**config.mk**
```make
export PLATFORM = asap7
export DESIGN_NAME = instr_fetch_sequencer
export DESIGN_NICKNAME = d
export VERILOG_FILES = /design/src/rtl/cu_pkg.sv /design/src/rtl/instr_buffer.sv /design/src/rtl/instr_fetch_sequencer.sv
export SDC_FILE = /design/constraint.sdc
export NUM_CORES = 1
export LEC_CHECK = 0
export BUFFER_PORTS_ARGS = -buffer_cell BUFx2_ASAP7_75t_R
export CAP_MARGIN = 30
export CORE_MARGIN = 1.2
export CORE_UTILIZATION = 40
export CORNER = BC
export DETAILED_ROUTE_END_ITERATION = 7
export GPL_TIMING_DRIVEN = 0
export PLACE_DENSITY = 0.59
export SLEW_MARGIN = 20
export SYNTH_ARGS = -nofsm -noshare
export SYNTH_HDL_FRONTEND = slang
export SYNTH_SLANG_ARGS = --single-unit
```
**constraint.sdc**
```tcl
# times in ps, capacitances in fF
create_clock -name clk -period 580 [get_ports clk]
set_clock_uncertainty 20 [all_clocks]
set_input_delay 29 -clock clk [delete_from_list [all_inputs] [get_ports clk]]
set_output_delay 29 -clock clk [all_outputs]
set_load 1 [all_outputs]
```
**src/rtl/cu_pkg.sv**
```systemverilog
// rtl/cu_pkg.sv - shared opcode, field and state definitions for the compute-unit feeder
package cu_pkg;

  localparam logic [3:0] OP_NOP  = 4'h0;
  localparam logic [3:0] OP_LOAD = 4'h1;
  localparam logic [3:0] OP_ADD  = 4'h2;
  localparam logic [3:0] OP_SUB  = 4'h3;
  localparam logic [3:0] OP_AND  = 4'h4;
  localparam logic [3:0] OP_OR   = 4'h5;
  localparam logic [3:0] OP_NOT  = 4'h6;
  localparam logic [3:0] OP_XOR  = 4'h7;
  localparam logic [3:0] OP_HALT = 4'hF;

  localparam int OPC_MSB  = 15;
  localparam int OPC_LSB  = 12;
  localparam int TGT_MSB  = 11;
  localparam int TGT_LSB  = 8;
  localparam int SRC0_MSB = 7;
  localparam int SRC0_LSB = 4;
  localparam int SRC1_MSB = 3;
  localparam int SRC1_LSB = 0;

  typedef enum logic [1:0] {
    ST_LOAD = 2'd0,
    ST_RUN  = 2'd1,
    ST_FIN  = 2'd2
  } state_e;

  function automatic logic [3:0] opcode_of(input logic [15:0] instr);
    return instr[OPC_MSB:OPC_LSB];
  endfunction

endpackage

```
**src/rtl/instr_buffer.sv**
```systemverilog
// rtl/instr_buffer.sv - program buffer, one write port and one asynchronous read port
module instr_buffer #(
  parameter int DEPTH   = 16,
  parameter int ADDR_W  = 4,
  parameter int INSTR_W = 16
) (
  input  logic               clk,
  input  logic               we_i,
  input  logic [ADDR_W-1:0]  waddr_i,
  input  logic [INSTR_W-1:0] wdata_i,
  input  logic [ADDR_W-1:0]  raddr_i,
  output logic [INSTR_W-1:0] rdata_o
);

  // Contents are deliberately left out of reset so a program survives it.
  logic [INSTR_W-1:0] mem_q [DEPTH];

  always_ff @(posedge clk) begin
    if (we_i) begin
      mem_q[waddr_i] <= wdata_i;
    end
  end

  assign rdata_o = mem_q[raddr_i];

endmodule

```
**src/rtl/instr_fetch_sequencer.sv**
```systemverilog
// rtl/instr_fetch_sequencer.sv - assembles byte-stream instructions and replays them over valid/ready
module instr_fetch_sequencer
  import cu_pkg::*;
#(
  parameter int DEPTH   = 16,
  parameter int ADDR_W  = 4,
  parameter int INSTR_W = 16
) (
  input  logic               clk,
  input  logic               rst_n,
  input  logic               ena,
  input  logic [7:0]         wr_byte,
  input  logic               wr_valid,
  input  logic               clear,
  input  logic               start,
  output logic [INSTR_W-1:0] instr_out,
  output logic               instr_valid,
  input  logic               instr_ready,
  output logic               busy,
  output logic               done,
  output logic [ADDR_W:0]    prog_len,
  output logic               overflow
);

  state_e               state_q, state_d;
  logic [ADDR_W-1:0]    wr_ptr_q, wr_ptr_d;
  logic [ADDR_W:0]      prog_len_q, prog_len_d;
  logic                 half_q, half_d;
  logic [7:0]           hi_q, hi_d;
  logic [ADDR_W-1:0]    pc_q, pc_d;
  logic [INSTR_W-1:0]   instr_q, instr_d;
  logic                 valid_q, valid_d;
  logic                 overflow_q, overflow_d;

  logic                 mem_we;
  logic [ADDR_W-1:0]    rd_addr;
  logic [INSTR_W-1:0]   rd_data;
  logic                 full;
  logic                 last;

  assign full = (prog_len_q == (ADDR_W+1)'(DEPTH));
  assign last = ({1'b0, pc_q} == (prog_len_q - (ADDR_W+1)'(1)));

  always_comb begin
    state_d    = state_q;
    wr_ptr_d   = wr_ptr_q;
    prog_len_d = prog_len_q;
    half_d     = half_q;
    hi_d       = hi_q;
    pc_d       = pc_q;
    instr_d    = instr_q;
    valid_d    = valid_q;
    overflow_d = overflow_q;
    mem_we     = 1'b0;
    rd_addr    = pc_q + ADDR_W'(1);

    case (state_q)
      ST_LOAD: begin
        // Read port looks at entry 0 so start can present it with one cycle of latency.
        rd_addr = '0;
        if (clear) begin
          wr_ptr_d   = '0;
          prog_len_d = '0;
          half_d     = 1'b0;
          overflow_d = 1'b0;
        end else if (start) begin
          half_d = 1'b0;
          pc_d   = '0;
          if (prog_len_q == '0) begin
            state_d = ST_FIN;
          end else begin
            state_d = ST_RUN;
            valid_d = 1'b1;
            instr_d = rd_data;
          end
        end else if (wr_valid) begin
          if (full) begin
            overflow_d = 1'b1;
          end else if (!half_q) begin
            hi_d   = wr_byte;
            half_d = 1'b1;
          end else begin
            mem_we     = 1'b1;
            wr_ptr_d   = wr_ptr_q + ADDR_W'(1);
            prog_len_d = prog_len_q + (ADDR_W+1)'(1);
            half_d     = 1'b0;
          end
        end
      end
      ST_RUN: begin
        if (valid_q && instr_ready) begin
          if (last || (opcode_of(instr_q) == OP_HALT)) begin
            valid_d = 1'b0;
            state_d = ST_FIN;
          end else begin
            pc_d    = pc_q + ADDR_W'(1);
            instr_d = rd_data;
          end
        end
      end
      ST_FIN: begin
        state_d = ST_LOAD;
      end
      default: begin
        state_d = ST_LOAD;
      end
    endcase
  end

  always_ff @(posedge clk) begin
    if (!rst_n) begin
      state_q    <= ST_LOAD;
      wr_ptr_q   <= '0;
      prog_len_q <= '0;
      half_q     <= 1'b0;
      hi_q       <= '0;
      pc_q       <= '0;
      instr_q    <= '0;
      valid_q    <= 1'b0;
      overflow_q <= 1'b0;
    end else if (ena) begin
      state_q    <= state_d;
      wr_ptr_q   <= wr_ptr_d;
      prog_len_q <= prog_len_d;
      half_q     <= half_d;
      hi_q       <= hi_d;
      pc_q       <= pc_d;
      instr_q    <= instr_d;
      valid_q    <= valid_d;
      overflow_q <= overflow_d;
    end
  end

  instr_buffer #(
    .DEPTH   (DEPTH),
    .ADDR_W  (ADDR_W),
    .INSTR_W (INSTR_W)
  ) u_buffer (
    .clk     (clk),
    .we_i    (mem_we && ena && rst_n),
    .waddr_i (wr_ptr_q),
    .wdata_i ({hi_q, wr_byte}),
    .raddr_i (rd_addr),
    .rdata_o (rd_data)
  );

  assign instr_out   = instr_q;
  assign instr_valid = valid_q;
  assign busy        = (state_q == ST_RUN);
  assign done        = (state_q == ST_FIN);
  assign prog_len    = prog_len_q;
  assign overflow    = overflow_q;

endmodule

```
After elaboration in Yosys (flattened, before gate mapping)
Memory sizes are Yosys's and may differ from the RTL's.
Cells that the tools add are included.
W data, S select, Z words.
{"block": "word_totals", "memories": 1, "ramBits": 256, "input_bits": 15, "reg_bits": 42, "word_cells": 102}
{"block": "classes", "reduce_logical": 19, "muxes": 51, "add_sub_neg": 4, "n_eq_ne": 14, "bitwise_logic": 4}
{"memory": "u_buffer.mem_q", "words": 16, "width": 16, "rd": 1, "rd_clocked_by_memory_dff": 0, "wr": 1, "line_no": "instr_buffer.sv:16", "source": "logic [INSTR_W-1:0] mem_q [DEPTH];"}
{"operator": "$mux W16", "count": 5}
{"operator": "$mux W4", "count": 10}
{"operator": "$pmux W16 S2", "count": 1}
{"operator": "$mux W5", "count": 5}
{"operator": "$mux W1", "count": 22}
{"operator": "$reduce_and A7 Y1", "count": 3}
{"operator": "$ne A2 B2 Y1 const B", "count": 6}
{"operator": "$reduce_and A6 Y1", "count": 2}
{"operator": "$mux W2", "count": 5}
{"operator": "$reduce_and A5 Y1", "count": 2}
{"operator": "$add A4 B1 Y4 const B", "count": 2}
{"operator": "$pmux W4 S2", "count": 1}
{"operator": "$reduce_bool A2 Y1", "count": 4}
{"operator": "$add A5 B1 Y5 const B", "count": 1}
{"operator": "$eq A4 B5 Y1", "count": 1}
{"operator": "$eq A5 B5 Y1 const B", "count": 1}
{"operator": "$logic_not A5 Y1", "count": 1}
{"operator": "$sub A5 B1 Y5 const B", "count": 1}
{"operator": "$eq A4 B4 Y1 const B", "count": 1}
{"operator": "$ne A2 B1 Y1 const B", "count": 2}
{"operator": "$not A1 Y1", "count": 4}
{"operator": "$pmux W2 S2", "count": 1}
{"operator": "$reduce_and A4 Y1", "count": 1}
{"operator": "$logic_and A1 B1 Y1", "count": 3}
{"operator": "7 further kinds", "count": 7}

Longest topological paths before layout
Gate-level depths: netlist of run 1.
{"block": "logic_depth", "ltp_word": 10, "depth_mapped": 10, "depth_no_buf": 6}

By module
Synthesis of run 1 repeated with hierarchy kept, for this count alone.
{"block": "unflattened", "hier_cells": 1640, "area_unflattened_um2": 210.214}
{"module": "instr_buffer", "cells_each": 1350, "n_inst": 1, "area_per_inst_um2": 175.339}
{"module": "instr_fetch_sequencer", "cells_each": 290, "n_inst": 1, "area_per_inst_um2": 34.875}

Worst setup path before layout of run 1
OpenSTA, ideal clock, no wires.
{"block": "synth_timing", "kind": "reg2reg", "from": "register state_q[0]", "to": "memory u_buffer.mem_q[10][6]", "t_required_ps": 544.9, "n_path_buf": 2, "setup_slack_ps": 327.2, "arrival_ps": 217.7, "stages_incl_launch_ff": 9, "setup_time_ps": 15.1, "synth_period_minus_slack_ps": 252.8, "cell_sequence": "DFFHQNx1 AND3x4 AND5x2 AND4x1 BUFx6f NAND2x2 BUFx3 NAND2x1 OA21x2"}
{"block": "synth_between", "elab_chain_len": 6}
{"element": "from (decl)", "line_no": "instr_fetch_sequencer.sv:25", "source": "state_e state_q, state_d;"}
{"element": "from (signal assigned)", "line_no": "instr_fetch_sequencer.sv:122", "source": "state_q <= state_d;"}
{"element": "$logic_not A2 Y1", "line_no": "instr_fetch_sequencer.sv:57", "source": "case (state_q)"}
{"element": "$mux W1", "line_no": "instr_fetch_sequencer.sv:57"}
{"element": "$logic_and A1 B1 Y1 (2 in series)", "line_no": "instr_fetch_sequencer.sv:140", "source": ".we_i (mem_we && ena && rst_n),"}
{"element": "$mux W1", "line_no": "instr_buffer.sv:19", "source": "if (we_i) begin"}
{"element": "$mux W1 (not written as such)", "line_no": "instr_buffer.sv:20", "source": "mem_q[waddr_i] <= wdata_i;"}
{"element": "to (decl)", "line_no": "instr_buffer.sv:16"}
Every way passes these cells.

Worst setup path after layout of run 1
{"block": "layout_timing", "from": "register state_q[0]", "to": "register instr_q[5], in the netlist instr_out[5]"}
{"block": "layout_between", "elab_chain_len": 7, "elab_cells_between_ends": 17, "classes_between": "eq/ne (6); mux (7); reduce/logical (3); memory (1)"}
{"element": "$logic_not A2 Y1", "line_no": "instr_fetch_sequencer.sv:57"}
{"element": "$mux W4", "line_no": "instr_fetch_sequencer.sv:57"}
{"element": "$mem_v2 Z16 W16"}
{"element": "$mux W16", "line_no": "instr_fetch_sequencer.sv:69", "source": "if (prog_len_q == '0) begin"}
{"element": "$mux W16", "line_no": "instr_fetch_sequencer.sv:66", "source": "end else if (start) begin"}
{"element": "$mux W16", "line_no": "instr_fetch_sequencer.sv:61", "source": "if (clear) begin"}
{"element": "$pmux W16 S2", "line_no": "instr_fetch_sequencer.sv:57"}
{"element": "to (signal assigned)", "line_no": "instr_fetch_sequencer.sv:128", "source": "instr_q <= instr_d;"}
{"element": "to (decl)", "line_no": "instr_fetch_sequencer.sv:31", "source": "logic [INSTR_W-1:0] instr_q, instr_d;"}
Several ways; a longest one is shown, not always the timed one. The select of a mux whose other input is x is not followed.
A chain may end at the register's enable or synchronous reset.

==> flow_summary.toml, run 1 <==
[final_layout]
final_common_cell = "DFFHQNx1"
seq_area_um2 = 86.9
final_cell_mix = "DFFHQNx1, NAND2x1, BUFx2"
multi_input_area_um2 = 111
fin_cells = 1889
drive_above_1_share = 0.358
final_nets = 1723
areaGrowthSynthToFinish_pct = 8.68
antenna_cells = 0
nFillCells = 2654

[sta]
slew_violations = 0
finalHoldViolations = 0
slew_headroom = 0.682
fmax_mhz = 3420
period_needed_ps = 292
setup-violations-final = 0
rsz0062_at_grt = "false"
tightest_slew_ps = 102
finalCritPeriodShare = 0.504
tns_ps = 0

[synth]
postSynthCellCount = 1604
ys_types = 41
postSynthNetCount = 1619
synthFlopType = "DFFHQNx1"
syn_area_um2 = 214
synth_area_per_cell_um2 = 0.133
ys_seq_area_frac = 0.406
synth.ff_latch_count = 298
async_flop_share = 0
ys.warnings.count = 1

[worst_setup_path]
crit_chain = "BUFx3 > AND2x2 > OR3x1 > BUFx3 > OAI22x1 > OR3x1 > AO32x1 > OA211x2"
timing.rr.end = "instr_out[5]"
crit_type = "reg2reg"
arrival_ps = 338
setup.worst_path.end = "instr_out[5]"
cpMaxStageDelayCell = "DFFHQNx1"
crit_fanout = 10
ff2ff_setup_slack_ps = 288
ff2ff_path_depth = 8
max_stage_delay_ps = 56
startpoint = "state_q[0]"
end_kind = "flop"
r2r_start = "state_q[0]"
worstSetupStartpointType = "flop"
required_ps = 626

[clocking]
clockBufferDepth = 3
cts_tree = "built"
post-cts-setup-buffer-count = 0
htreeDepth = 1
postCtsHoldBufs = 42
cts_sinks = 298
cts_root_buffer = "BUFx8"
clock_latency_ps = 71
clkSlewWorstSetupHoldPaths_ps = 15
cts_made_buffers = 17
post_cts_resized = 0

[pwr]
clockPowerShare = 0.399
intPower_uw = 1190
ir_drop_uv = 2620
p_switching_uw = 409
seqPwrFrac = 0.490
p_leak_uw = 0.171
netSwitchingFraction = 0.255
powerDensity_nw_per_um2 = 6890
combPwrFrac = 0.110

[routing]
wl_um = 6380
drt_iter0_markers = 387
wire_per_inst_um = 3.38
route.detailed.drc = 0
dr_total_vias = 16100
antenna_left = 0
via_per_inst = 8.54
dr.pass1.iters = 5

[placement]
io_buffers = 38
gp_congestion = 0.611
hpwl_um = 4610
place_inst = 1812

[die]
die_h_um = 25.5
io-pin-count = 40
die_w_um = 25.5
rows = 85
start_util = 0.404
dieArea_um2 = 651
core-area_um2 = 529

[global_route]
grt_usage = 0.115
grt-ovfl-total = 0
grt_pass1_vias = 13300
grt_max_degree = 26
grt_first_pass_wirelength_um = 8920

[flow_run]
maxCapViolations = 0

[worst_hold_path]
min_from = "wr_byte[2]"
hold_class = "in2reg"
whs_path_depth = 4

[status]
status = "finished clean"
synth_stat cells, types with 6 or more instances:
cell type	instances	area share
AND2x2	112	0.046
AND3x1	101	0.041
AND4x1	44	0.021
AO21x1	64	0.026
AO221x1	15	0.010
AO32x1	17	0.0093
AOI211x1	32	0.026
AOI21x1	126	0.069
BUFx2	92	0.031
BUFx3	34	0.014
BUFx4f	6	0.0033
BUFx6f	12	0.0082
DFFHQNx1	298	0.41
INVx1	66	0.014
NAND2x1	211	0.086
NAND2x2	15	0.010
NOR2x1	31	0.013
OA211x2	32	0.017
OA21x2	171	0.082
OAI21x1	10	0.0055
OAI22x1	12	0.0082
OR2x2	9	0.0037
OR3x1	40	0.016
OR4x1	25	0.012
how the worst min path moves through the flow:
stage and end:
2_1_floorplan u_buffer.mem_q[14][11], 3_3_place_gp u_buffer.mem_q[9][9], 3_5_place_dp u_buffer.mem_q[9][8], 4_1_cts u_buffer.mem_q[1][2], 5_1_grt u_buffer.mem_q[1][2], 6_report u_buffer.mem_q[1][2]
power groups by stage:
| stage | combinational (µW) | sequential, µW | clock (µW) |
|---|---|---|---|
| after CTS | 174 | 786 | 638 |
| after detailed placement | 166 | 813 | 0 |
| final | 177 | 784 | 639 |
| after global routing | 181 | 783 | 658 |
| after floorplan | 123 | 813 | 0 |
| after global placement | 166 | 813 | 0 |
critical path, delay by kind of cell, from the launching register on:
family                 cells  cell delay, ps
and+or+nand+nor            3              85
DFF                        1              56
AOI/OAI and AO/OA          3              60
buffers and inverters      2              57
kinds of logic after synthesis:
family,Yosys count,share of synthesized area
compound gates,483,0.256
xor+xnor,6,0.00457
buf+inv,214,0.0723
flops,298,0.406
simple gates,603,0.260
per-stage QoR:
| step | hold WS [ps] | setup slack, ps | power, µW | area, µm² | util |
|---|---|---|---|---|---|
| 5_1_grt | 0.170 | 279 | 1620 | 232 | 0.439 |
| 3_3_place_gp | 15.2 | 292 | 979 | 221 | 0.419 |
| 2_1_floorplan | 14.3 | 327 | 936 | 214 | - |
| 4_1_cts | 0.271 | 289 | 1600 | 232 | 0.438 |
| 3_5_place_dp | 15.6 | 292 | 979 | 221 | 0.419 |
| 6_report | 0.636 | 288 | 1600 | 232 | 0.439 |
metal layers:
| metal | wire length [µm] | GRT usage | up-vias |
|---|---|---|---|
| M1 | - | - | 5739 |
| M2 | 2600 | 0.291 | 9189 |
| M3 | 3010 | 0.231 | 1096 |
| M4 | 650 | 0.0214 | 90 |
| M5 | 117 | 0.0167 | 6 |
| M6 | 0 | 0 | 6 |
| M7 | 4 | 0 | - |
layout make-up:
type | count | share of cell area
clock buffers | 26 | 0.0302
clock inverters | 4 | 0.00169
multi-input cells | 1092 | 0.480
plain buffers | 145 | 0.0533
well taps | 170 | 0.0213
inverters | 69 | 0.0132
repair buffers | 85 | 0.0267
flip-flops and latches | 298 | 0.374
state kept, by name, summed over array words and instances, names as in the netlist:
name            cells
state_q             2
half_q              1
overflow            1
instr_out          16
hi_q                8
pc_q                4
wr_ptr_q            4
prog_len            5
u_buffer.mem_q    256
instr_valid         1
No activity file was read; power rests on OpenSTA's default activity.
==> inputs of run 2 (changes only) <==
--- a/config.mk
+++ b/config.mk
@@ -12,7 +12,7 @@
 export CORNER = BC
 export DETAILED_ROUTE_END_ITERATION = 7
 export GPL_TIMING_DRIVEN = 0
-export PLACE_DENSITY = 0.59
+export PLACE_DENSITY = 0.62
 export SLEW_MARGIN = 20
 export SYNTH_ARGS = -nofsm -noshare
 export SYNTH_HDL_FRONTEND = slang
==> constraint.sdc (replaced) <==
# times in ps, capacitances in fF
create_clock -name clk -period 260 [get_ports clk]
set_clock_uncertainty 20 [all_clocks]
set_input_delay 13 -clock clk [delete_from_list [all_inputs] [get_ports clk]]
set_output_delay 13 -clock clk [all_outputs]
set_load 1 [all_outputs]
==> run 2 against run 1 <==
Effect of this change: the run now ends with setup timing unresolved; hold slack improved by 1.2 ps; sequential share of layout area decreased by 1.4 points; clock power increased by 120%; flip-flop and latch count unchanged; fmax increased by 12%; first-iteration DRC count decreased by 3.1%; wire length decreased by 1.4%; global-route usage decreased by 0.28 points; setup slack got worse by 290 ps; via count increased by 0.13%; die area unchanged; combinational power increased by 150%.
==> flow_summary.toml, run 2 (same netlist as run 1, synthesis figures left out) <==
[sta]
slew_headroom = 0.773
tightest_slew_ps = 72.7
rsz0062_at_grt = "true"
setup_ws_ps = -2.13
period_needed_ps = 262
fmax_mhz = 3810
slew_violations = 0
finalCritPeriodShare = 1.01
setup-violations-final = 17
finalHoldViolations = 0

[routing]
dr.pass1.iters = 4
drt_iter0_markers = 375
wl_um = 6290
dr_total_vias = 16100
antenna_left = 0
via_per_inst = 8.28
route.detailed.drc = 0
m4RoutedLength_um = 752
wirelength_m2_um = 2430
m3WireLength_um = 3000
wire_per_inst_um = 3.23

[pwr]
powerDensity_nw_per_um2 = 15000
netSwitchingFraction = 0.248
intPower_uw = 2720
seqPwrFrac = 0.483
p_switching_uw = 899
ir_drop_uv = 6400
clockPowerShare = 0.396
power.total_uw = 3620
combPwrFrac = 0.121
p_leak_uw = 0.186

[worst_setup_path]
cpMaxStageDelayCell = "DFFHQNx1"
max_stage_delay_ps = 39
crit_type = "reg2reg"
timing.rr.end = "instr_out[13]"
r2r_start = "pc_q[1]"
ff2ff_setup_slack_ps = -2
worstSetupStartpointType = "flop"
ff2ff_path_depth = 8
crit_fanout = 10
arrival_ps = 306
required_ps = 304
cpMostUsedCell = "BUFx6f"
crit_chain = "BUFx6f > XOR2x2 > NAND2x2 > BUFx6f > AOI211x1 > OR3x1 > AO32x1 > OA211x2"
startpoint = "pc_q[1]"
end_kind = "flop"

[worst_hold_path]
whs_path_depth = 6
min_to = "u_buffer.mem_q[2][1]"
min_from = "wr_byte[1]"
hold_class = "in2reg"

[final_layout]
nFillCells = 2546
seq_area_um2 = 86.9
design_area_um2 = 242
antenna_cells = 0
final_cell_mix = "DFFHQNx1, NAND2x1, BUFx2"
largest_reg_flops = 256
drive_above_1_share = 0.391
final_nets = 1785
fin_cells = 1950
areaGrowthSynthToFinish_pct = 13.1
top_register = "u_buffer.mem_q"
final_common_cell = "DFFHQNx1"
multi_input_area_um2 = 113

[die]
dieArea_um2 = 651
die_w_um = 25.5
start_util = 0.404
rows = 85
io-pin-count = 40
die_h_um = 25.5
core-area_um2 = 529

[global_route]
grt-ovfl-total = 0
m4_usage = 0.0372
gr-usage-m3 = 0.224
grt_pass1_vias = 13700
top_usage_layer = "M2"
grt_first_pass_wirelength_um = 8800
grt_usage = 0.113
grtUsagem2 = 0.272
grt_max_degree = 26

[flow_run]
maxCapViolations = 0

[placement]
hpwl_um = 4570
gp_congestion = 0.622
place_inst = 1812
place_area_um2 = 221
io_buffers = 38

[clocking]
clock_latency_ps = 70
cts_tree = "built"
cts_root_buffer = "BUFx8"
cts_made_buffers = 17
htreeDepth = 1
cts_sinks = 298
clkSlewWorstSetupHoldPaths_ps = 15
clockBufferDepth = 3

[status]
violations = "setup timing"
status = "finished, violations left"
run 2: metrics by stage:
| stage | worst slack (ps) | util | hold WS (ps) | setup TNS [ps] |
|---|---|---|---|---|
| 5_1_grt | -6.25 | 0.457 | 0.730 | -124 |
| 3_5_place_dp | -27.4 | 0.419 | 15.5 | -1481 |
| 2_1_floorplan | 7.25 | - | -1.43 | 0 |
| 6_report | -2.13 | 0.457 | 1.86 | -13.6 |
| 4_1_cts | -3.21 | 0.447 | 0.505 | -11.5 |
| 3_3_place_gp | -27.3 | 0.419 | 15.2 | -1257 |
run 2: worst max-delay path, delay by kind of cell (launching register included):
kind / cells / cell delay (ps)
buf+inv: 2 / 38
flops: 1 / 39
compound gates: 3 / 71
simple gates: 2 / 49
xor+xnor: 1 / 33
run 2: repair_timing:
item / CTS / global route
setup buffers: 16 / 25
hold endpoints to repair: 154 / 0
hold buffers: 63 / 0
pin swaps: 9 / 24
cloned: 2 / 8
gates resized for setup: 44 / 77
endpoints found under the setup margin: 161 / 158
run 2: power by group through the flow:
stage	clock network (µW)	registers (µW)	logic, µW
2_1_floorplan	0	1810	275
3_3_place_gp	0	1810	368
3_5_place_dp	0	1810	368
4_1_cts	1440	1750	411
5_1_grt	1480	1750	450
6_report	1430	1750	438
run 2: worst max path at each step:
stage | endpoint | slack (ps) | depth (start not counted)
after CTS | u_buffer.mem_q[14][7] | -3 | 9
after global routing | u_buffer.mem_q[7][11] | -6 | 8
after floorplan | u_buffer.mem_q[10][6] | 7 | 8
after detailed placement | instr_out[0] | -27 | 8
after global placement | instr_out[0] | -27 | 8
final | instr_out[13] | -2 | 8
run 2: routing by layer:
metal / vias up / share of wire
M7: - / 0
M6: 0 / 0.00048
M5: 2 / 0.018
M4: 88 / 0.12
M3: 1068 / 0.48
M2: 9128 / 0.39
M1: 5861 / -
run 2: layout make-up:
cell class	instances	share of cell area
inverter	69	0.0128
timing repair buffer	152	0.0508
clock inverter	2	0.000603
clock buffer	27	0.0303
tap	170	0.0205
multi-input combinational	1092	0.466
sequential	298	0.360
buffer	140	0.0594
==> inputs of run 3 (changes only) <==
--- a/config.mk
+++ b/config.mk
@@ -12,7 +12,8 @@
 export CORNER = BC
 export DETAILED_ROUTE_END_ITERATION = 7
 export GPL_TIMING_DRIVEN = 0
-export PLACE_DENSITY = 0.62
+export PLACE_DENSITY = 0.59
+export SKIP_CTS_REPAIR_TIMING = 1
 export SLEW_MARGIN = 20
 export SYNTH_ARGS = -nofsm -noshare
 export SYNTH_HDL_FRONTEND = slang
==> constraint.sdc (replaced) <==
# times in ps, capacitances in fF
create_clock -name clk -period 257 [get_ports clk]
set_clock_uncertainty 20 [all_clocks]
set_input_delay 12.85 -clock clk [delete_from_list [all_inputs] [get_ports clk]]
set_output_delay 12.85 -clock clk [all_outputs]
set_load 1 [all_outputs]
==> run 3 against run 2 <==
Effect of this change: the flow still finishes with violations (setup timing); core utilization is 1.3 points higher; setup slack got worse by 9.2 ps; first-iteration DRC count decreased by 2.1%.
==> flow_summary.toml, run 3 (same netlist as run 1, synthesis figures left out) <==
[worst_setup_path]
critPathTopFamily = "simple AND/OR/NAND/NOR gates"
cpMostUsedCell = "BUFx6f"
crit_type = "reg2reg"
required_ps = 295
end_kind = "flop"
worstSetupStartpointType = "flop"
arrival_ps = 306
max_stage_delay_ps = 46
crit_fanout = 5
cpMaxStageDelayCell = "DFFHQNx2"
worst-path-buf-inv = 4
ff2ff_setup_slack_ps = -11
crit_chain = "BUFx6f > AND3x4 > AND5x2 > AND4x2 > BUFx6f > BUFx6f > NAND2x2 > BUFx6f > NAND2x1 > OA21x2"

[final_layout]
largest_reg_flops = 256
final_common_cell = "DFFHQNx1"
top_register = "u_buffer.mem_q"
areaGrowthSynthToFinish_pct = 16.3
final_cell_mix = "DFFHQNx1, BUFx2, NAND2x1"
multi_input_area_um2 = 116
antenna_cells = 0
final_nets = 1817
seq_area_um2 = 86.9
design_area_um2 = 249
nFillCells = 2694
drive_above_1_share = 0.416
final_core_util = 0.470

[die]
dieArea_um2 = 651
die_h_um = 25.5
die_w_um = 25.5
core-area_um2 = 529
rows = 85
io-pin-count = 40
start_util = 0.404

[clocking]
clockBufferDepth = 3
cts_sinks = 298
clkSlewWorstSetupHoldPaths_ps = 23
cts_tree = "built"
cts_made_buffers = 17
cts_root_buffer = "BUFx8"
clock_latency_ps = 70
htreeDepth = 1

[status]
violations = "setup timing"
status = "finished, violations left"

[global_route]
grt_first_pass_wirelength_um = 8660
grt-ovfl-total = 0
grt_max_degree = 26
grt_usage = 0.111
grt_pass1_vias = 13000

[placement]
io_buffers = 38
hpwl_um = 4610
gp_congestion = 0.611
place_area_um2 = 221

[routing]
wl_um = 6510
antenna_left = 0
dr.pass1.iters = 5
wirelength_m2_um = 2590
dr_total_vias = 16600
wire_per_inst_um = 3.28
m4RoutedLength_um = 680
via_per_inst = 8.35
m3WireLength_um = 3100
drt_iter0_markers = 367
route.detailed.drc = 0

[sta]
tightest_slew_ps = 98.1
setup_ws_ps = -11.3
tns_ps = -401
fmax_mhz = 3730
finalCritPeriodShare = 1.04
slew_violations = 0
whs_ps = 1.13
rsz0062_at_grt = "true"
slew_headroom = 0.693
period_needed_ps = 268
setup-violations-final = 101
finalHoldViolations = 0

[pwr]
ir_drop_uv = 5790
powerDensity_nw_per_um2 = 14700
clockPowerShare = 0.395
intPower_uw = 2720
p_leak_uw = 0.198
p_switching_uw = 931
netSwitchingFraction = 0.255
seqPwrFrac = 0.485
combPwrFrac = 0.120

[flow_run]
maxCapViolations = 0

[worst_hold_path]
hold_class = "in2reg"
-- run 3: path summary, 6_finish.rpt --
path	startpoint	endpoint	depth (start not counted)
min	wr_byte[5]	u_buffer.mem_q[0][5]	6
min reg2reg	u_buffer.mem_q[11][14]	u_buffer.mem_q[11][14]	1
max reg2reg	state_q[0]	u_buffer.mem_q[6][7]	10
max	state_q[0]	u_buffer.mem_q[6][7]	10
-- run 3: layout make-up --
| type | count | area share |
|---|---|---|
| plain buffers | 139 | 0.0578 |
| inverters | 69 | 0.0124 |
| repair buffers | 182 | 0.0628 |
| multi-input cells | 1095 | 0.467 |
| well taps | 170 | 0.0199 |
| clock inverters | 4 | 0.00158 |
| flip-flops and latches | 298 | 0.350 |
| clock buffers | 26 | 0.0282 |
-- run 3: power groups by stage --
stage / Combinational, µW / Clock, µW / Sequential (µW)
2_1_floorplan: 278 / 0 / 1830
3_3_place_gp: 374 / 0 / 1830
3_5_place_dp: 375 / 0 / 1830
4_1_cts: 376 / 1440 / 1770
5_1_grt: 448 / 1490 / 1770
6_report: 439 / 1440 / 1770
-- run 3: per-layer routing --
layer,global-route usage,share of wire
M2,0.285,0.40
M3,0.222,0.48
M4,0.0199,0.10
M5,0.0136,0.019
M6,0,0
M7,0,0
-- run 3: tightest hold or removal path: cells and delay by family --
family / cells / cell delay (ps)
buffers and inverters: 5 / 71
AOI/OAI and AO/OA: 1 / 20
-- run 3: per-stage QoR --
stage          std cells  setup WS [ps]  total power, µW
2_1_floorplan       1604           4.25             2110
3_3_place_gp        1812          -31.4             2210
3_5_place_dp        1812          -30.5             2210
4_1_cts             1842          -33.5             3590
5_1_grt             1983          -14.1             3700
6_report            1983          -11.3             3650
